This design was run with a modified .lib file in place of the original IHP SG13G2 PDK's. Gate delays, capacitances and power were changed (see the excerpt below), so these are not the results of the original IHP SG13G2. The PDK's .lef, .gds and wire RC files are unchanged.

`config.mk`:
```
export PLATFORM = ihp-sg13g2
export DESIGN_NAME = lsq_mem_arbiter
export DESIGN_NICKNAME = d
export VERILOG_FILES = /design/src/rtl/lsq_mem_arbiter_pkg.sv /design/src/rtl/mem_align_unit.sv /design/src/rtl/lsq_mem_arbiter.sv
export SDC_FILE = /design/constraint.sdc
export NUM_CORES = 1
export LEC_CHECK = 0
export BUFFER_PORTS_ARGS = -buffer_cell sg13g2_buf_1
export CAP_MARGIN = 20
export CORE_MARGIN = 20
export CORE_UTILIZATION = 35
export DETAILED_ROUTE_END_ITERATION = 10
export LIB_FILES = /design/modified/sg13g2_stdcell_typ_1p20V_25C.lib
export SYNTH_ARGS = -nofsm -noshare
export SYNTH_HDL_FRONTEND = slang
export SYNTH_SLANG_ARGS = --single-unit
```
`constraint.sdc`:
```
create_clock -name clk -period 7.4 [get_ports clk]
set_input_delay 1.48 -clock clk [delete_from_list [all_inputs] [get_ports clk]]
set_output_delay 1.48 -clock clk [all_outputs]
set_load 0.02 [all_outputs]
```
`src/rtl/lsq_mem_arbiter_pkg.sv`:
```
// Shared constants for the LSQ data-cache port: funct3 encodings, the FSM
// state type and the default tag width.
package lsq_mem_arbiter_pkg;

  localparam int TAG_WIDTH_DEF = 6;

  localparam logic [2:0] F3_LB  = 3'b000;
  localparam logic [2:0] F3_LH  = 3'b001;
  localparam logic [2:0] F3_LW  = 3'b010;
  localparam logic [2:0] F3_LBU = 3'b100;
  localparam logic [2:0] F3_LHU = 3'b101;

  localparam logic [2:0] F3_SB  = 3'b000;
  localparam logic [2:0] F3_SH  = 3'b001;
  localparam logic [2:0] F3_SW  = 3'b010;

  typedef enum logic [2:0] {
    LSQ_IDLE  = 3'd0,
    LSQ_REQ   = 3'd1,
    LSQ_WAIT  = 3'd2,
    LSQ_RESP  = 3'd3,
    LSQ_DRAIN = 3'd4
  } lsq_mem_state_e;

endpackage

```
`src/rtl/mem_align_unit.sv`:
```
// Combinational lane steering: store byte enables and shifted write data,
// load byte/half extraction with sign or zero extension.
module mem_align_unit
  import lsq_mem_arbiter_pkg::*;
(
  input  logic [2:0]  st_funct3_i,
  input  logic [1:0]  st_off_i,
  input  logic [31:0] st_data_i,
  output logic [3:0]  st_be_o,
  output logic [31:0] st_wdata_o,
  input  logic [2:0]  ld_funct3_i,
  input  logic [1:0]  ld_off_i,
  input  logic [31:0] ld_rdata_i,
  output logic [31:0] ld_data_o
);

  logic [31:0] ld_shift;

  assign st_wdata_o = st_data_i << {st_off_i, 3'b000};
  assign ld_shift   = ld_rdata_i >> {ld_off_i, 3'b000};

  always_comb begin
    st_be_o = 4'hF;
    case (st_funct3_i)
      F3_SB:   st_be_o = 4'b0001 << st_off_i;
      F3_SH:   st_be_o = 4'b0011 << st_off_i;
      default: st_be_o = 4'hF;
    endcase
  end

  // Unlisted encodings fall through to a full-word pass.
  always_comb begin
    ld_data_o = ld_shift;
    case (ld_funct3_i)
      F3_LB:   ld_data_o = {{24{ld_shift[7]}}, ld_shift[7:0]};
      F3_LH:   ld_data_o = {{16{ld_shift[15]}}, ld_shift[15:0]};
      F3_LBU:  ld_data_o = {24'b0, ld_shift[7:0]};
      F3_LHU:  ld_data_o = {16'b0, ld_shift[15:0]};
      default: ld_data_o = ld_shift;
    endcase
  end

endmodule

```
`src/rtl/lsq_mem_arbiter.sv`:
```
// Single dcache port shared by load issue and committed-store drain: load
// priority with a starvation guard, one access in flight at a time.
module lsq_mem_arbiter
  import lsq_mem_arbiter_pkg::*;
#(
  parameter int TAG_WIDTH    = TAG_WIDTH_DEF,
  parameter int ADDR_WIDTH   = 32,
  parameter int STARVE_LIMIT = 4
) (
  input  logic                  clk,
  input  logic                  rst,
  input  logic                  flush,
  input  logic                  ld_req_valid,
  output logic                  ld_req_ready,
  input  logic [ADDR_WIDTH-1:0] ld_req_addr,
  input  logic [2:0]            ld_req_funct3,
  input  logic [TAG_WIDTH-1:0]  ld_req_tag,
  input  logic                  st_req_valid,
  output logic                  st_req_ready,
  input  logic [ADDR_WIDTH-1:0] st_req_addr,
  input  logic [31:0]           st_req_data,
  input  logic [2:0]            st_req_funct3,
  input  logic [TAG_WIDTH-1:0]  st_req_tag,
  input  logic                  st_urgent,
  output logic                  mem_req_valid,
  input  logic                  mem_req_ready,
  output logic                  mem_req_we,
  output logic [ADDR_WIDTH-1:0] mem_req_addr,
  output logic [31:0]           mem_req_wdata,
  output logic [3:0]            mem_req_be,
  input  logic                  mem_resp_valid,
  input  logic [31:0]           mem_resp_rdata,
  output logic                  ld_resp_valid,
  input  logic                  ld_resp_ready,
  output logic [TAG_WIDTH-1:0]  ld_resp_tag,
  output logic [31:0]           ld_resp_data,
  output logic                  st_done_valid,
  output logic [TAG_WIDTH-1:0]  st_done_tag
);

  localparam int CNT_W = (STARVE_LIMIT < 1) ? 1 : $clog2(STARVE_LIMIT + 1);
  localparam logic [CNT_W-1:0] CNT_MAX = CNT_W'(STARVE_LIMIT);

  lsq_mem_state_e          state_q, state_d;
  logic [CNT_W-1:0]        starve_q, starve_d;
  logic                    we_q, we_d;
  logic [ADDR_WIDTH-1:0]   addr_q, addr_d;
  logic [31:0]             wdata_q, wdata_d;
  logic [3:0]              be_q, be_d;
  logic [TAG_WIDTH-1:0]    tag_q, tag_d;
  logic [2:0]              f3_q, f3_d;
  logic [31:0]             rdata_q, rdata_d;
  logic                    st_done_q, st_done_d;

  logic                    idle, st_pick, st_go, ld_go;
  logic [3:0]              al_be;
  logic [31:0]             al_wdata, al_ld_data;

  mem_align_unit u_align (
    .st_funct3_i (st_req_funct3),
    .st_off_i    (st_req_addr[1:0]),
    .st_data_i   (st_req_data),
    .st_be_o     (al_be),
    .st_wdata_o  (al_wdata),
    .ld_funct3_i (f3_q),
    .ld_off_i    (addr_q[1:0]),
    .ld_rdata_i  (mem_resp_rdata),
    .ld_data_o   (al_ld_data)
  );

  // Readies are held low while reset is asserted, not just after the edge.
  assign idle    = (state_q == LSQ_IDLE) && !rst;
  assign st_pick = st_req_valid && (st_urgent || (starve_q == CNT_MAX) || !ld_req_valid);
  assign st_go   = st_req_valid && st_req_ready;
  assign ld_go   = ld_req_valid && ld_req_ready;

  always_ff @(posedge clk or posedge rst) begin
    if (rst) begin
      state_q   <= LSQ_IDLE;
      starve_q  <= '0;
      we_q      <= 1'b0;
      addr_q    <= '0;
      wdata_q   <= '0;
      be_q      <= '0;
      tag_q     <= '0;
      f3_q      <= '0;
      rdata_q   <= '0;
      st_done_q <= 1'b0;
    end else begin
      state_q   <= state_d;
      starve_q  <= starve_d;
      we_q      <= we_d;
      addr_q    <= addr_d;
      wdata_q   <= wdata_d;
      be_q      <= be_d;
      tag_q     <= tag_d;
      f3_q      <= f3_d;
      rdata_q   <= rdata_d;
      st_done_q <= st_done_d;
    end
  end

  always_comb begin
    state_d       = state_q;
    starve_d      = starve_q;
    we_d          = we_q;
    addr_d        = addr_q;
    wdata_d       = wdata_q;
    be_d          = be_q;
    tag_d         = tag_q;
    f3_d          = f3_q;
    rdata_d       = rdata_q;
    st_done_d     = 1'b0;
    st_req_ready  = idle && st_pick;
    ld_req_ready  = idle && !st_pick && !flush;
    mem_req_valid = 1'b0;
    ld_resp_valid = 1'b0;

    if (!st_req_valid || st_go)
      starve_d = '0;
    else if (ld_go && (starve_q != CNT_MAX))
      starve_d = starve_q + 1'b1;

    case (state_q)
      LSQ_IDLE: begin
        if (st_go) begin
          we_d    = 1'b1;
          addr_d  = st_req_addr;
          wdata_d = al_wdata;
          be_d    = al_be;
          tag_d   = st_req_tag;
          f3_d    = st_req_funct3;
          state_d = LSQ_REQ;
        end else if (ld_go) begin
          we_d    = 1'b0;
          addr_d  = ld_req_addr;
          wdata_d = '0;
          be_d    = 4'hF;
          tag_d   = ld_req_tag;
          f3_d    = ld_req_funct3;
          state_d = LSQ_REQ;
        end
      end
      LSQ_REQ: begin
        mem_req_valid = 1'b1;
        if (we_q) begin
          // Committed stores are not speculative, so flush is ignored here.
          if (mem_req_ready) begin
            st_done_d = 1'b1;
            state_d   = LSQ_IDLE;
          end
        end else if (flush) begin
          state_d = mem_req_ready ? LSQ_DRAIN : LSQ_IDLE;
        end else if (mem_req_ready) begin
          state_d = LSQ_WAIT;
        end
      end
      LSQ_WAIT: begin
        if (mem_resp_valid) begin
          if (flush) begin
            state_d = LSQ_IDLE;
          end else begin
            rdata_d = al_ld_data;
            state_d = LSQ_RESP;
          end
        end else if (flush) begin
          state_d = LSQ_DRAIN;
        end
      end
      LSQ_RESP: begin
        ld_resp_valid = 1'b1;
        if (flush || ld_resp_ready) state_d = LSQ_IDLE;
      end
      LSQ_DRAIN: begin
        if (mem_resp_valid) state_d = LSQ_IDLE;
      end
      default: state_d = LSQ_IDLE;
    endcase
  end

  assign mem_req_we    = we_q;
  assign mem_req_addr  = {addr_q[ADDR_WIDTH-1:2], 2'b00};
  assign mem_req_wdata = wdata_q;
  assign mem_req_be    = be_q;
  assign ld_resp_tag   = tag_q;
  assign ld_resp_data  = rdata_q;
  assign st_done_valid = st_done_q;
  // tag_q still holds the store's tag in the cycle after acceptance.
  assign st_done_tag   = tag_q;

endmodule
```
`ihp-sg13g2_excerpts/config.mk`:
```
# From ihp-sg13g2/config.mk (excerpt)
# A value set with ?= is a default, which the design's own settings replace.
export DONT_USE_CELLS += \
sg13g2_lgcp_1 \
sg13g2_sighold \
sg13g2_slgcp_1 \
sg13g2_dfrbp_2
export CORE_MARGIN ?= 17.5
export PLACE_DENSITY ?= 0.65
export MIN_ROUTING_LAYER    ?= Metal2
export MAX_ROUTING_LAYER    ?= Metal5
```
`ihp-sg13g2_excerpts/tech.lef`:
```
# From ihp-sg13g2/lef/sg13g2_tech.lef (excerpt)
LAYER Metal1
  TYPE ROUTING ;
  DIRECTION HORIZONTAL ;
  PITCH 0.42 ;
  WIDTH 0.16 ;
END Metal1
LAYER Metal2
  TYPE ROUTING ;
  DIRECTION VERTICAL ;
  PITCH 0.48 ;
  WIDTH 0.20 ;
END Metal2
LAYER Metal3
  TYPE ROUTING ;
  DIRECTION HORIZONTAL ;
  PITCH 0.42 ;
  WIDTH 0.20 ;
END Metal3
LAYER Metal4
  TYPE ROUTING ;
  DIRECTION VERTICAL ;
  PITCH 0.48 ;
  WIDTH 0.20 ;
END Metal4
LAYER Metal5
  TYPE ROUTING ;
  DIRECTION HORIZONTAL ;
  PITCH 0.42 ;
  WIDTH 0.20 ;
END Metal5
# From ihp-sg13g2/lef/sg13g2_stdcell.lef (excerpt)
SITE CoreSite
  CLASS CORE ;
  SIZE 0.48 BY 3.78 ;
END CoreSite
```
`ihp-sg13g2_excerpts/setRC.tcl`:
```
# From ihp-sg13g2/setRC.tcl (excerpt)
# kohm/um and pF/um, for estimates until the routed wires are extracted.
set_layer_rc -layer Metal2 -resistance 2.53519E-03 -capacitance 1.69121E-04
set_layer_rc -layer Metal3 -resistance 1.54329E-03 -capacitance 1.82832E-04
set_layer_rc -layer Metal4 -resistance 6.31424E-04 -capacitance 1.66454E-04
set_layer_rc -layer Metal5 -resistance 6.84051E-04 -capacitance 8.57431E-05
set_wire_rc -signal -resistance 2.07259E-03 -capacitance 1.73072E-04
set_wire_rc -clock -resistance 2.48603E-03 -capacitance 1.44812E-04
```
`ihp-sg13g2_excerpts/modified/cells.lib`:
```
/* Modified .lib (not the original IHP SG13G2 values) */
/* An excerpt, not the whole library; the values are the modified ones that the flow read. It holds,
   for a selection of cell families, the type with the most instances after synthesis (run 1). It
   also covers part of the worst setup path after layout (run 1). Some of that path's arcs have
   their delay table, with only the index points near the path's slews and loads. The other tables
   are samples, cut to their first index points. Other cells, attributes and tables are omitted. */
/* /design/modified/sg13g2_stdcell_typ_1p20V_25C.lib (modified) */
library (sg13g2_stdcell_typ_1p20V_25C) {
  delay_model : table_lookup;
  capacitive_load_unit (1,pf);
  leakage_power_unit : "1pW";
  time_unit : "1ns";
  voltage_unit : "1V";
  nom_voltage : 1.2;
  power_lut_template (POWER_7x7ds1) {
    variable_1 : input_transition_time;
    variable_2 : total_output_net_capacitance;
  }
  lu_table_template (TIMING_DELAY_7x7ds1) {
    variable_1 : input_net_transition;
    variable_2 : total_output_net_capacitance;
  }
  power_lut_template (passive_POWER_7x1ds1) {
    variable_1 : input_transition_time;
  }
  cell (sg13g2_a22oi_1) {
    area : 10.8486;
    cell_leakage_power : 215.241;
    pin (Y) {
      direction : "output";
      function : "!((A1*A2)+(B1*B2))";
      timing () {
        related_pin : "A1";
        timing_sense : negative_unate;
        timing_type : combinational;
        cell_rise (TIMING_DELAY_7x7ds1) {
          index_1 ("0.0186, 0.0966, 0.174");
          index_2 ("0.001, 0.0234, 0.039");
          values ( \
            "0.0335267, 0.115041, 0.170959", \
            "0.0508574, 0.135691, 0.19184", \
            "0.0611633, 0.152879, 0.209531" \
          );
        }
      }
    }
    pin (A1) {
      direction : "input";
      capacitance : 0.002576;
      rise_capacitance : 0.00255687;
      fall_capacitance : 0.00259512;
    }
    pin (A2) {
      direction : "input";
      capacitance : 0.00256942;
      rise_capacitance : 0.00261206;
      fall_capacitance : 0.00252679;
    }
    pin (B1) {
      direction : "input";
      capacitance : 0.00252143;
      rise_capacitance : 0.00263529;
      fall_capacitance : 0.00240758;
    }
    pin (B2) {
      direction : "input";
      capacitance : 0.00250277;
      rise_capacitance : 0.0025554;
      fall_capacitance : 0.00245016;
    }
  }
  cell (sg13g2_and3_1) {
    area : 12.7008;
    cell_leakage_power : 200.927;
    pin (X) {
      direction : "output";
      function : "(A*B*C)";
      timing () {
        related_pin : "A";
        timing_sense : positive_unate;
        timing_type : combinational;
        cell_rise (TIMING_DELAY_7x7ds1) {
          index_1 ("0.0186, 0.0966");
          index_2 ("0.001, 0.0234");
          values ( \
            "0.0494452, 0.0910294", \
            "0.066935, 0.1088" \
          );
        }
      }
    }
    pin (A) {
      direction : "input";
      capacitance : 0.00240893;
      rise_capacitance : 0.00240217;
      fall_capacitance : 0.00241569;
    }
    pin (B) {
      direction : "input";
      capacitance : 0.00238869;
      rise_capacitance : 0.0024287;
      fall_capacitance : 0.00234868;
    }
    pin (C) {
      direction : "input";
      capacitance : 0.00239636;
      rise_capacitance : 0.00244778;
      fall_capacitance : 0.00234493;
    }
  }
  cell (sg13g2_buf_1) {
    area : 7.2576;
    cell_leakage_power : 145.618;
    pin (X) {
      direction : "output";
      function : "A";
      timing () {
        related_pin : "A";
        timing_sense : positive_unate;
        timing_type : combinational;
        cell_rise (TIMING_DELAY_7x7ds1) {
          index_1 ("0.0186, 0.0966");
          index_2 ("0.001, 0.0234, 0.039, 0.0648");
          values ( \
            "0.0332996, 0.0772611, 0.106457, 0.154649", \
            "0.0555928, 0.0999828, 0.129226, 0.177342" \
          );
        }
        cell_fall (TIMING_DELAY_7x7ds1) {
          index_1 ("0.0186, 0.0966, 0.174");
          index_2 ("0.001, 0.0234");
          values ( \
            "0.0353079, 0.072287", \
            "0.0572725, 0.0952311", \
            "0.0706321, 0.109521" \
          );
        }
      }
      internal_power () {
        related_pin : "A";
        rise_power (POWER_7x7ds1) {
          index_1 ("0.0186, 0.0966");
          index_2 ("0.001, 0.0234");
          values ( \
            "0.00451439, 0.00483829", \
            "0.00430001, 0.0045655" \
          );
        }
      }
    }
    pin (A) {
      direction : "input";
      capacitance : 0.00217285;
      rise_capacitance : 0.00220102;
      fall_capacitance : 0.00214469;
    }
  }
  cell (sg13g2_dfrbpq_1) {
    area : 48.9888;
    cell_leakage_power : 985.296;
    pin (Q) {
      direction : "output";
      function : "IQ";
      timing () {
        related_pin : "CLK";
        timing_sense : non_unate;
        timing_type : rising_edge;
        cell_rise (TIMING_DELAY_7x7ds1) {
          index_1 ("0.0186, 0.0966");
          index_2 ("0.001, 0.0234, 0.039");
          values ( \
            "0.104729, 0.148443, 0.177464", \
            "0.129902, 0.174, 0.2031" \
          );
        }
      }
    }
    pin (CLK) {
      direction : "input";
      capacitance : 0.00321283;
      rise_capacitance : 0.00344445;
      fall_capacitance : 0.00294261;
      internal_power () {
        rise_power (passive_POWER_7x1ds1) {
          index_1 ("0.0186, 0.0966, 0.174");
          values ( \
            "0.00950025, 0.00916803, 0.00919073" \
          );
        }
      }
    }
    pin (D) {
      direction : "input";
      capacitance : 0.00164676;
      rise_capacitance : 0.00163505;
      fall_capacitance : 0.00165848;
    }
    pin (RESET_B) {
      direction : "input";
      capacitance : 0.00590053;
      rise_capacitance : 0.00591204;
      fall_capacitance : 0.00589092;
    }
    ff (IQ,IQN) {
      clear : "RESET_B'";
      clocked_on : "CLK";
      next_state : "D";
    }
  }
  cell (sg13g2_inv_1) {
    area : 5.4432;
    cell_leakage_power : 87.5744;
    pin (Y) {
      direction : "output";
      function : "!(A)";
      timing () {
        related_pin : "A";
        timing_sense : negative_unate;
        timing_type : combinational;
        cell_rise (TIMING_DELAY_7x7ds1) {
          index_1 ("0.0186, 0.0966");
          index_2 ("0.0234, 0.039, 0.0648");
          values ( \
            "0.056032, 0.0845704, 0.13168", \
            "0.0840701, 0.113746, 0.161008" \
          );
        }
      }
    }
    pin (A) {
      direction : "input";
      capacitance : 0.00255203;
      rise_capacitance : 0.00259809;
      fall_capacitance : 0.00250598;
    }
  }
  cell (sg13g2_mux2_1) {
    area : 18.144;
    cell_leakage_power : 472.971;
    pin (X) {
      direction : "output";
      function : "(!S*A0)+(S*A1)";
      timing () {
        related_pin : "A0";
        timing_sense : positive_unate;
        timing_type : combinational;
        cell_rise (TIMING_DELAY_7x7ds1) {
          index_1 ("0.0186, 0.0966, 0.174");
          index_2 ("0.001, 0.0234");
          values ( \
            "0.0404365, 0.076582", \
            "0.0586134, 0.0949291", \
            "0.0709826, 0.107755" \
          );
        }
      }
      internal_power () {
        related_pin : "S";
        rise_power (POWER_7x7ds1) {
          index_1 ("0.0186, 0.0966, 0.174");
          index_2 ("0.001, 0.0234, 0.039");
          values ( \
            "0.00726142, 0.0075659, 0.0075879", \
            "0.00718834, 0.00747738, 0.0075241", \
            "0.00716338, 0.00739578, 0.00744506" \
          );
        }
      }
    }
    pin (A0) {
      direction : "input";
      capacitance : 0.00222444;
      rise_capacitance : 0.00225841;
      fall_capacitance : 0.00219046;
    }
    pin (A1) {
      direction : "input";
      capacitance : 0.00230769;
      rise_capacitance : 0.00234152;
      fall_capacitance : 0.00227386;
    }
    pin (S) {
      direction : "input";
      capacitance : 0.00404025;
      rise_capacitance : 0.00407727;
      fall_capacitance : 0.00400322;
    }
  }
  cell (sg13g2_nand2_1) {
    area : 7.2576;
    cell_leakage_power : 117.806;
    pin (Y) {
      direction : "output";
      function : "!(A*B)";
    }
    pin (A) {
      direction : "input";
      capacitance : 0.00277049;
      rise_capacitance : 0.00281053;
      fall_capacitance : 0.00273045;
    }
    pin (B) {
      direction : "input";
      capacitance : 0.002859;
      rise_capacitance : 0.00297219;
      fall_capacitance : 0.00274579;
    }
  }
  cell (sg13g2_nand3_1) {
    area : 9.072;
    pin (Y) {
      direction : "output";
      function : "!(A*B*C)";
      timing () {
        related_pin : "B";
        timing_sense : negative_unate;
        timing_type : combinational;
        cell_fall (TIMING_DELAY_7x7ds1) {
          index_1 ("0.0186, 0.0966, 0.174");
          index_2 ("0.0234, 0.039, 0.0648");
          values ( \
            "0.166006, 0.247847, 0.38316", \
            "0.196297, 0.278551, 0.414023", \
            "0.224058, 0.307747, 0.443698" \
          );
        }
      }
    }
    pin (A) {
      direction : "input";
      capacitance : 0.00276458;
      rise_capacitance : 0.00279911;
      fall_capacitance : 0.00273005;
    }
    pin (B) {
      direction : "input";
      capacitance : 0.00288911;
      rise_capacitance : 0.00299031;
      fall_capacitance : 0.00278791;
    }
    pin (C) {
      direction : "input";
      capacitance : 0.00286;
      rise_capacitance : 0.00297624;
      fall_capacitance : 0.00274377;
    }
  }
  cell (sg13g2_nor2_1) {
    area : 7.2576;
    cell_leakage_power : 94.5328;
    pin (Y) {
      direction : "output";
      function : "!(A+B)";
    }
    pin (A) {
      direction : "input";
      capacitance : 0.00279743;
      rise_capacitance : 0.00277121;
      fall_capacitance : 0.00282365;
    }
    pin (B) {
      direction : "input";
      capacitance : 0.00268554;
      rise_capacitance : 0.00275335;
      fall_capacitance : 0.00261771;
    }
  }
  cell (sg13g2_nor3_1) {
    area : 9.072;
    pin (Y) {
      direction : "output";
      function : "!(A+B+C)";
      timing () {
        related_pin : "B";
        timing_sense : negative_unate;
        timing_type : combinational;
        cell_rise (TIMING_DELAY_7x7ds1) {
          index_1 ("0.174, 0.3294, 0.6408");
          index_2 ("0.001, 0.0234, 0.039");
          values ( \
            "0.0944353, 0.273112, 0.388371", \
            "0.11209, 0.31519, 0.43328", \
            "0.135489, 0.386282, 0.516506" \
          );
        }
      }
    }
    pin (A) {
      direction : "input";
      capacitance : 0.0027701;
      rise_capacitance : 0.00273252;
      fall_capacitance : 0.00280767;
    }
    pin (B) {
      direction : "input";
      capacitance : 0.00278048;
      rise_capacitance : 0.00277164;
      fall_capacitance : 0.00278933;
    }
    pin (C) {
      direction : "input";
      capacitance : 0.00266686;
      rise_capacitance : 0.00273809;
      fall_capacitance : 0.00259563;
    }
  }
  cell (sg13g2_o21ai_1) {
    area : 9.072;
    cell_leakage_power : 132.972;
    pin (Y) {
      direction : "output";
      function : "!((A1+A2)*B1)";
      timing () {
        related_pin : "A1";
        timing_sense : negative_unate;
        timing_type : combinational;
        cell_rise (TIMING_DELAY_7x7ds1) {
          index_1 ("0.0186, 0.0966, 0.174");
          index_2 ("0.001, 0.0234");
          values ( \
            "0.0621626, 0.207973", \
            "0.0886739, 0.23811", \
            "0.105912, 0.263901" \
          );
        }
      }
    }
    pin (A1) {
      direction : "input";
      capacitance : 0.00266352;
      rise_capacitance : 0.0027367;
      fall_capacitance : 0.00259035;
    }
    pin (A2) {
      direction : "input";
      capacitance : 0.00263907;
      rise_capacitance : 0.00278676;
      fall_capacitance : 0.00249139;
    }
    pin (B1) {
      direction : "input";
      capacitance : 0.00253561;
      rise_capacitance : 0.0026067;
      fall_capacitance : 0.00246452;
    }
  }
  cell (sg13g2_or2_1) {
    area : 9.072;
    cell_leakage_power : 130.98;
    pin (X) {
      direction : "output";
      function : "(A+B)";
      timing () {
        related_pin : "A";
        timing_sense : positive_unate;
        timing_type : combinational;
        cell_rise (TIMING_DELAY_7x7ds1) {
          index_1 ("0.0186, 0.0966, 0.174");
          index_2 ("0.001, 0.0234");
          values ( \
            "0.0315654, 0.068511", \
            "0.052377, 0.0896157", \
            "0.0657983, 0.103524" \
          );
        }
      }
    }
    pin (A) {
      direction : "input";
      capacitance : 0.00232062;
      rise_capacitance : 0.00231174;
      fall_capacitance : 0.0023295;
    }
    pin (B) {
      direction : "input";
      capacitance : 0.00215929;
      rise_capacitance : 0.00220802;
      fall_capacitance : 0.00211055;
    }
  }
  cell (sg13g2_tielo) {
    area : 7.2576;
    cell_leakage_power : 64.7898;
    pin (L_LO) {
      direction : "output";
      function : "0";
    }
  }
}
```
(results with the modified .lib)
The excerpt's cells in the synthesized netlist (run 1)
Instances and area: mux2_1 (number 123, area 2231.7 µm²); dfrbpq_1 (number 117, area 5731.7 µm²); buf_1 (number 62, area 450.0 µm²); inv_1 (number 60, area 326.6 µm²); nand2_1 (number 55, area 399.2 µm²); o21ai_1 (number 48, area 435.5 µm²); a22oi_1 (number 37, area 401.4 µm²); nor2_1 (number 26, area 188.7 µm²); nor3_1 (number 14, area 127.0 µm²); nand3_1 (number 5, area 45.4 µm²); and3_1 (number 2, area 25.4 µm²); or2_1 (number 2, area 18.1 µm²); tielo (number 1, area 7.3 µm²); other types (20) (number 103, area 1210.2 µm²); total (number 655, area 11598.1 µm²).

Worst setup path after layout (run 1), arc by arc
With extracted wires. A load is pins plus wire; the timer also models wire resistance, so a delay can differ from the table's value at that load.

Path type: input-to-output. Input arrival: 1.4800 ns.

Arcs: buf_1 (timing arc A to X, transitions fall to fall, input wire delay 0.0001 ns, slew at the input 0.0002 ns, fanout 3, output load 0.0145 pF, arc delay 0.0521 ns); inv_1 (timing arc A to Y, transitions fall to rise, input wire delay 0.0001 ns, slew at the input 0.0353 ns, fanout 7, output load 0.0390 pF, arc delay 0.0905 ns); nand3_1 (timing arc B to Y, transitions rise to fall, input wire delay 0.0006 ns, slew at the input 0.1071 ns, fanout 7, output load 0.0349 pF, arc delay 0.2606 ns); nor3_1 (timing arc B to Y, transitions fall to rise, input wire delay 0.0006 ns, slew at the input 0.2656 ns, fanout 1, output load 0.0035 pF, arc delay 0.1267 ns); buf_1 (timing arc A to X, transitions rise to rise, input wire delay 0.0000 ns, slew at the input 0.0934 ns, fanout 1, output load 0.0241 pF, arc delay 0.1001 ns).

Data arrival time: 2.1118 ns. Required time: 5.9200 ns. Setup slack: 3.8082 ns.

(results with the modified .lib)
==> qor.yml, run 1 <==
floorplan:
  rows: 47
  n_tap_cell: 0
  die_w_um: 222
  start_util_pct: 36.0
  pin_count: 273
  die-area_sq_um: 49300
  core-area_sq_um: 32200
  fp.dieH_um: 222
pwr:
  pwr-share-comb_pct: 26.1
  switching_share_pct: 30.3
  powerDensity_nw_per_um2: 175
  seq_power_share_pct: 43.1
  clkPwrFrac_pct: 30.8
  intPower_uw: 1820
  ir_worst_vdd_mv: 4.27
  p_switching_uw: 792
  leakagePower_uw: 1.42
worst_setup_path:
  criticalPathCategory: "input port to output port"
  r2r_cells: 8
  cp_common_cell: "buf_1"
  worstPathCellList: "buf_1 > inv_1 > nand3_1 > nor3_1 > buf_1"
  crit_fanout: 7
  critPathCaptureType: "output port"
  start_kind: "input port"
  crit_path_start: "rst"
  max_stage_delay_ns: 0.26
  r2r_slack_ns: 6.11
  reg2reg_from: "state_q[0]$_DFFE_PP0P_"
  cp_slowest_cell: "nand3_1"
  arrival_ns: 2.11
  cp.required_ns: 5.92
  crit_end: "ld_req_ready"
  r2r_end: "mem_req_wdata[9]$_DFFE_PP0P_"
placement:
  dp_hpwl_mm: 24.4
  dpl_cell_area_sq_um: 13300
  finalWeightedCongestion: 0.601
  portBuffers: 270
  dpl.cell_count: 908
synth:
  ys_types: 33
  synth_top_cell_area_share_pct: 49.4
  synth_common_cells: "mux2_1, dfrbpq_1, buf_1, inv_1, nand2_1"
  syn-cell-area_sq_um: 11600
  ys_warn_count: 1
  avgSynthCellArea_sq_um: 17.7
  synthCells: 655
  post-synth-top-area-cell: "dfrbpq_1"
  synth_seq_cells: 117
  synth_most_common_cell: "mux2_1"
  synth_ff_type: "dfrbpq_1"
  yosysSeqAreaShare_pct: 49.4
  synthTopCellsByArea: "dfrbpq_1, mux2_1, buf_1"
grt:
  grt_start_max_net_pins: 17
  grt_overflow_total: 0
  grt_pass1_wl_mm: 43.4
  grt_pass1_vias: 6048
  antenna_found_initial: 0
  grt.total_usage_pct: 7.89
final_layout:
  final_cells: 968
  seq_area_sq_um: 5730
  n_fill_cell: 1886
  design_area_sq_um: 14900
  multiInputGateArea_sq_um: 4740
  fin_nets: 1114
  drive_gt1_share_pct: 7.44
  area_delta_synth_final_pct: 28.7
  diodes: 0
hold_path:
  hold_class: "flop to flop"
  hp-start: "ld_resp_data[11]$_DFFE_PP0P_"
timing:
  whs_ns: 0.182
  finalMaxSlewViolations: 0
  slew_headroom_pct: 83.6
  hold_viol: 0
  setup_tns_ns: 0
  drv_fanout: 1
  rsz0062_at_grt: "no"
  max_freq_ghz: 0.278
  timing.final.crit_share_pct: 48.5
  tightestPinTransition_ns: 0.410
  fin_crit_ns: 3.59
  skew_ns: 0.00456
  setup_viol: 0
routing:
  routed-wl-metal4_um: 260
  wl_metal2_mm: 15.4
  drt_iter0_markers: 223
  avgViaCountPerCell: 5.60
  drcViolationCount: 0
  wl_per_cell_um: 30.5
  wl_metal3_mm: 13.9
  wl_mm: 29.6
  dr.pass1.iters: 4
  antenna_left: 0
  vias: 5423
cts:
  cts_tree: "done"
  clock_latency_ns: 0.23
  cts.clk_slew.worst_paths_ns: 0.01
  cts_setup_buffers: 0
  ctsHoldBuffers: 0
  root_buffer: "buf_8"
  cts_max_path_buffers: 3
  h-tree-depth: 5
  clock_sinks: 117
  cts-resized-gates: 0
  cts-buffers-inserted: 49
run:
  max_cap_violations: 0
outcome:
  violations: "max-fanout violations"
  status: "finished, violations left"
-- power groups by stage --
stage          registers (uW)  clock network (uW)  logic [uW]
3_5_place_dp             1130                   0         690
2_1_floorplan            1180                   0         415
5_1_grt                  1160                 849         754
4_1_cts                  1130                 815         691
3_3_place_gp             1130                   0         681
6_report                 1130                 806         681
-- cells in the final DEF, fill, tap and decap left out, types with 3 or more instances in the layout --
cell type / instances
nand3_1: 5
inv_1: 60
nand2_1: 55
nor2_1: 26
a22oi_1: 37
dfrbpq_1: 117
nor2b_1: 19
mux2_1: 123
o21ai_1: 48
buf_4: 11
buf_1: 335
nand2b_1: 7
nor4_2: 3
buf_8: 33
buf_16: 16
a21o_1: 9
a21oi_1: 28
nor3_1: 14
-- metal layers --
layer	vias up	part of all wire, %	GRT usage (%)
Metal1	2901	-	-
Metal5	-	0	0
Metal3	47	47	13.5
Metal4	0	0.88	0.0810
Metal2	2475	52	18.4
-- state kept, by name, summed over array words and instances, names as in the netlist --
register / count
st_done_valid: 1
f3_q: 3
ld_resp_tag: 6
ld_resp_data: 32
addr_q: 32
starve_q: 3
state_q: 3
mem_req_we: 1
mem_req_wdata: 32
mem_req_be: 4
-- how the worst min path moves through the flow --
stage / to / slack [ns] / cells after the start
6_report: ld_resp_data[11]$_DFFE_PP0P_ / 0.18 / 2
5_1_grt: addr_q[11]$_DFFE_PP0P_ / 0.19 / 1
4_1_cts: ld_resp_data[11]$_DFFE_PP0P_ / 0.18 / 2
3_5_place_dp: ld_resp_data[11]$_DFFE_PP0P_ / 0.18 / 2
3_3_place_gp: ld_resp_data[27]$_DFFE_PP0P_ / 0.18 / 2
2_1_floorplan: addr_q[10]$_DFFE_PP0P_ / 0.18 / 1
-- area by class of cell --
cell class                 count  area share (%)
sequential                   117            38.4
multi-input combinational    392            31.8
clock buffer                  60            11.1
tie                            2          0.0973
inverter                      62            2.29
timing repair buffer         335            16.3
-- stage by stage --
stage	util [%]	total power (uW)	setup slack, ns
final	46.3	2610	3.81
after global routing	46.3	2760	3.71
after CTS	46.3	2640	3.79
after detailed placement	41.1	1820	3.80
after global placement	41.1	1810	3.83
after floorplan	-	1600	2.62
-- critical path: cells and delay by family --
| kind | cells | cell delay (ns) |
|---|---|---|
| buf+inv | 3 | 0.24 |
| simple gates | 2 | 0.39 |
-- cell families (layout without fill, tap and decap cells) --
group / Yosys count / in the layout / share of synthesized area [%]
flops: 117 / 117 / 49.4
mux: 124 / 124 / 19.6
compound gates: 123 / 123 / 10.5
simple gates: 145 / 145 / 10.8
buf+inv: 145 / 457 / 9.64
other cells: 1 / 2 / 0.0626
No activity file was read; power rests on OpenSTA's default activity.
==> inputs of run 2 (changes only) <==
==> constraint.sdc (replaced) <==
create_clock -name clk -period 3.6 [get_ports clk]
set_input_delay 0.72 -clock clk [delete_from_list [all_inputs] [get_ports clk]]
set_output_delay 0.72 -clock clk [all_outputs]
set_load 0.02 [all_outputs]
(results with the modified .lib)
==> qor.yml, run 2 (synthesis results as in run 1) <==
floorplan:
  fp.dieH_um: 222  # unchanged
  n_tap_cell: 0  # unchanged
  pin_count: 273  # unchanged
  die_w_um: 222  # unchanged
  core-area_sq_um: 32200  # unchanged
  rows: 47  # unchanged
  start_util_pct: 36.0  # unchanged
  die-area_sq_um: 49300  # unchanged
pwr:
  clkPwrFrac_pct: 30.9  # about the same
  leakagePower_uw: 1.42  # about the same
  ir_worst_vdd_mv: 2.91  # -32%
  powerDensity_nw_per_um2: 360  # +110%
  pwr-share-comb_pct: 26.1  # about the same
  p_switching_uw: 1630  # +110%
  intPower_uw: 3740  # +110%
  seq_power_share_pct: 43.1  # about the same
  switching_share_pct: 30.4  # +0.060 points
  p_total_uw: 5380  # +110%
cts:
  root_buffer: "buf_8"
  cts.clk_slew.worst_paths_ns: 0.02  # about the same
  clock_latency_ns: 0.23  # about the same
  cts-resized-gates: 0  # unchanged
  clock_sinks: 117  # unchanged
  cts_setup_buffers: 0  # unchanged
  h-tree-depth: 5  # unchanged
  cts-buffers-inserted: 49  # unchanged
  cts_tree: "done"
  cts_max_path_buffers: 3  # unchanged
  ctsHoldBuffers: 0  # unchanged
routing:
  drt_iter0_markers: 179  # -20%
  wl_metal3_mm: 14.4  # +3.4%
  routed-wl-metal4_um: 270  # +3.8%
  drcViolationCount: 0  # unchanged
  avgViaCountPerCell: 5.69  # +1.5%
  wl_mm: 29.4  # -0.56%
  dr.pass1.iters: 4  # unchanged
  wl_per_cell_um: 30.4  # -0.46%
  wl_metal2_mm: 14.7  # -4.3%
  antenna_left: 0  # unchanged
  vias: 5499  # +1.4%
  top_layer: "Metal5"
timing:
  setup_viol: 0  # unchanged
  slew_headroom_pct: 81.1  # -2.5 points
  finalMaxSlewViolations: 0  # unchanged
  drv_fanout: 1  # unchanged
  setup_slack_ns: 1.54  # -2.27 ns
  setup_tns_ns: 0  # unchanged
  rsz0062_at_grt: "no"
  tightestPinTransition_ns: 0.474  # +0.0639 ns
  skew_ns: 0.00315  # -0.00142 ns
  hold_viol: 0  # unchanged
  max_freq_ghz: 0.485
  fin_crit_ns: 2.06
  timing.final.crit_share_pct: 57.3
final_layout:
  final_common_cell: "buf_1"
  final_cells: 967  # -0.10%
  seq_area_sq_um: 5730  # unchanged
  n_fill_cell: 1907  # +1.1%
  fin_util_pct: 46.3  # about the same
  drive_gt1_share_pct: 7.45  # +0.0077 points
  diodes: 0  # unchanged
  final_cell_mix: "buf_1, mux2_1, dfrbpq_1, inv_1, nand2_1"
  area_delta_synth_final_pct: 28.6  # about the same
  fin_nets: 1113  # -0.090%
  multiInputGateArea_sq_um: 4740  # unchanged
worst_setup_path:
  arrival_ns: 1.34  # -0.77 ns
  criticalPathCategory: "input port to output port"
  critPathCaptureType: "output port"
  r2r_cells: 8  # unchanged
  cp.required_ns: 2.88  # -3.04 ns
  crit_fanout: 7  # unchanged
  r2r_slack_ns: 2.32  # -3.79 ns
  start_kind: "input port"
grt:
  grt_overflow_total: 0  # unchanged
  antenna_found_initial: 0  # unchanged
  grt_pass1_wl_mm: 43.0  # -0.75%
  grt.total_usage_pct: 7.86  # -0.030 points
  grt_pass1_vias: 6112  # +1.1%
  grt_start_max_net_pins: 17  # unchanged
outcome:
  status: "finished, violations left"
  violations: "max-fanout violations"
hold_path:
  holdPathStages: 2  # unchanged
  hold_class: "flop to flop"
placement:
  finalWeightedCongestion: 0.600  # -0.20%
  dp_hpwl_mm: 24.4  # about the same
  dp_slack_ns: 1.52  # -2.28 ns
  dpl.cell_count: 907  # -0.11%
  portBuffers: 270  # unchanged
run:
  max_cap_violations: 0  # unchanged
[run 2: cell count changes in the layout (fill, tap and decap cells not counted)]
| cell | change |
|---|---|
| buf_1 | -1 |
[run 2: worst max-delay path, stage by stage]
cell and delay (ns):
buf_1 0.05, inv_1 0.09, nand3_1 0.25, nor3_1 0.13, buf_1 0.10
[run 2: power by group through the flow]
stage          Combinational, uW  Sequential (uW)  Clock (uW)
2_1_floorplan                853             2430           0
3_3_place_gp                1400             2330           0
3_5_place_dp                1420             2320           0
4_1_cts                     1420             2330        1680
5_1_grt                     1540             2370        1750
6_report                    1400             2320        1660
[run 2: metrics by stage]
| step | cell area, sq um | hold WS [ns] |
|---|---|---|
| floorplan | 11600 | 0.178 |
| global placement | 13300 | 0.180 |
| detailed placement | 13300 | 0.182 |
| CTS | 14900 | 0.185 |
| global route | 14900 | 0.187 |
| finish | 14900 | 0.183 |
[run 2: final cells by class]
class / instances / share of cell area, %
clock buffer: 60 / 11.2
sequential: 117 / 38.4
multi-input combinational: 392 / 31.8
inverter: 62 / 2.29
timing repair buffer: 334 / 16.2
tie: 2 / 0.0973
[run 2: layer usage]
| layer | GRT usage [%] | vias to the layer above |
|---|---|---|
| Metal4 | 0 | 6 |
| Metal3 | 13.6 | 50 |
| Metal1 | - | 2909 |
| Metal2 | 18.2 | 2534 |
| Metal5 | 0 | - |
[run 2: path summary, 6_finish.rpt]
check                                        startpoint                            to
max                                                 rst                  ld_req_ready
min                        ld_resp_data[15]$_DFFE_PP0P_  ld_resp_data[15]$_DFFE_PP0P_
max reg2reg                      state_q[0]$_DFFE_PP0P_        addr_q[26]$_DFFE_PP0P_
min reg2reg                ld_resp_data[15]$_DFFE_PP0P_  ld_resp_data[15]$_DFFE_PP0P_
max in group asynchronous                           rst        addr_q[28]$_DFFE_PP0P_
min in group asynchronous                           rst        state_q[0]$_DFFE_PP0P_
==> inputs of run 3 (changes only) <==
==> constraint.sdc (replaced) <==
create_clock -name clk -period 2 [get_ports clk]
set_input_delay 0.4 -clock clk [delete_from_list [all_inputs] [get_ports clk]]
set_output_delay 0.4 -clock clk [all_outputs]
set_load 0.02 [all_outputs]
(results with the modified .lib)
==> qor.yml, run 3 (synthesis results as in run 1) <==
outcome:
  status: "finished, violations left"
  violations: "max-fanout violations"
routing:
  avgViaCountPerCell: 5.66  # -0.41%
  wl_mm: 29.6  # +0.79%
  drt_iter0_markers: 232  # +30%
  wl_metal3_mm: 14.2  # -1.3%
  antenna_left: 0  # unchanged
  top_layer: "Metal4"
  drcViolationCount: 0  # unchanged
  routed-wl-metal4_um: 476  # +76%
  vias: 5505  # +0.11%
  dr.pass1.iters: 5  # +1
  wl_per_cell_um: 30.5  # +0.27%
  wl_metal2_mm: 14.9  # +1.5%
timing:
  setup_slack_ns: 0.569  # -0.969 ns
  whs_ns: 0.183  # -0.000204 ns
  hold_viol: 0  # unchanged
  drv_fanout: 1  # unchanged
  tightestPinTransition_ns: 0.396  # -0.0784 ns
  max_freq_ghz: 0.699
  skew_ns: 0.00549  # +0.00234 ns
  slew_headroom_pct: 84.2  # +3.1 points
  setup_viol: 0  # unchanged
  setup_tns_ns: 0  # unchanged
  finalMaxSlewViolations: 0  # unchanged
  timing.final.crit_share_pct: 71.6
  rsz0062_at_grt: "no"
  fin_crit_ns: 1.43
final_layout:
  drive_gt1_share_pct: 7.51  # +0.065 points
  final_cell_mix: "buf_1, mux2_1, dfrbpq_1, inv_1, nand2_1"
  fin_nets: 1118  # +0.45%
  area_delta_synth_final_pct: 28.9
  final_common_cell: "buf_1"
  diodes: 0  # unchanged
  fin_util_pct: 46.4  # +0.12 points
placement:
  finalWeightedCongestion: 0.612  # +2.0%
  dp_hpwl_mm: 24.5  # +0.63%
  portBuffers: 270  # unchanged
  dp_slack_ns: 0.546  # -0.978 ns
cts:
  clock_sinks: 117  # unchanged
  clock_latency_ns: 0.23  # about the same
  cts_setup_buffers: 0  # unchanged
  root_buffer: "buf_8"
  ctsHoldBuffers: 0  # unchanged
  h-tree-depth: 5  # unchanged
  cts_tree: "done"
  cts.clk_slew.worst_paths_ns: 0.02  # about the same
  cts-resized-gates: 0  # unchanged
  cts_max_path_buffers: 3  # unchanged
  cts-buffers-inserted: 49  # unchanged
pwr:
  seq_power_share_pct: 43.0  # about the same
  p_total_uw: 9670  # +80%
  pwr-share-comb_pct: 26.1  # about the same
  intPower_uw: 6730  # +80%
  switching_share_pct: 30.3  # -0.050 points
  p_switching_uw: 2930  # +80%
  ir_worst_vdd_mv: 5.62  # +93%
  clkPwrFrac_pct: 30.8  # about the same
  leakagePower_uw: 1.41  # -0.60%
  powerDensity_nw_per_um2: 646  # +79%
hold_path:
  hold_class: "flop to flop"
  hp-start: "ld_resp_data[11]$_DFFE_PP0P_"
worst_setup_path:
  path_buf_inv: 3  # unchanged
  crit_path_start: "state_q[2]$_DFFE_PP0P_"
  arrival_ns: 1.03  # -0.31 ns
  max_stage_delay_ns: 0.27  # +0.02 ns
  critPathTopFamily: "simple AND/OR/NAND/NOR gates"
  reg2reg_from: "state_q[2]$_DFFE_PP0P_"
  cp.required_ns: 1.60  # -1.28 ns
  cp_common_cell: "buf_1"
  start_kind: "flop"
  crit_fanout: 7  # unchanged
  criticalPathCategory: "flop to output port"
  r2r_slack_ns: 0.76  # -1.56 ns
  critPathCaptureType: "output port"
  cp_slowest_cell: "nand3_1"
  worstPathCellList: "buf_1 > nor4_2 > nand3_1 > inv_1 > buf_1"
floorplan:
  die_w_um: 222  # unchanged
  rows: 47  # unchanged
  fp.dieH_um: 222  # unchanged
  start_util_pct: 36.0  # unchanged
  die-area_sq_um: 49300  # unchanged
  n_tap_cell: 0  # unchanged
  pin_count: 273  # unchanged
  core-area_sq_um: 32200  # unchanged
grt:
  grt_overflow_total: 0  # unchanged
  grt_pass1_wl_mm: 43.6  # +1.2%
  grt_start_max_net_pins: 17  # unchanged
  grt_pass1_vias: 6064  # -0.79%
  antenna_found_initial: 0  # unchanged
  grt.total_usage_pct: 7.94  # +0.085 points
run:
  max_cap_violations: 0  # unchanged
==> run 3: cell count changes in the layout (fill, tap and decap cells not counted) <==
cell / before / now
inv_2: 2 / 3
buf_1: 334 / 339
inv_1: 60 / 59
==> run 3: power by group through the flow <==
stage	clock network, uW	logic, uW	registers [uW]
2_1_floorplan	0	1540	4370
3_3_place_gp	0	2520	4190
3_5_place_dp	0	2560	4180
4_1_cts	3020	2570	4180
5_1_grt	3140	2800	4260
6_report	2980	2530	4160
==> run 3: final cells by class <==
cell class,instances,area (sq um)
Clock buffer,60,1660
Timing Repair Buffer,339,2460
Fill cell,1924,17300
Sequential cell,117,5730
Multi-Input combinational cell,392,4740
Inverter,62,343
Tie cell,2,14.5
==> run 3: metal layers <==
layer,vias to the layer above,track usage (%)
Metal1,2906,-
Metal2,2520,18.6
Metal3,79,13.6
Metal4,0,0.0540
Metal5,-,0
==> run 3: path summary, 6_finish.rpt <==
path / endpoint / cells past startpoint
worst max register to register: addr_q[31]$_DFFE_PP0P_ / 8
worst min register to register: ld_resp_data[11]$_DFFE_PP0P_ / 2
max in group asynchronous: addr_q[27]$_DFFE_PP0P_ / 6
min in group asynchronous: mem_req_be[0]$_DFFE_PP0P_ / 3
worst min-delay path: ld_resp_data[11]$_DFFE_PP0P_ / 2
worst max-delay path: st_req_ready / 5
==> run 3: worst reg2reg max path, stage delays in order, from the launching register on <==
cell	delay [ns]
dfrbpq_1	0.14
buf_1	0.08
nor4_2	0.19
nand3_1	0.27
buf_1	0.12
buf_1	0.11
buf_1	0.12
mux2_1	0.08
mux2_1	0.05
==> run 3: stage by stage <==
step                      cell area (sq um)  std cells
final                                 15000        972
after global routing                  15000        972
after CTS                             15000        972
after detailed placement              13300        912
after global placement                13300        912
after floorplan                       11600        656
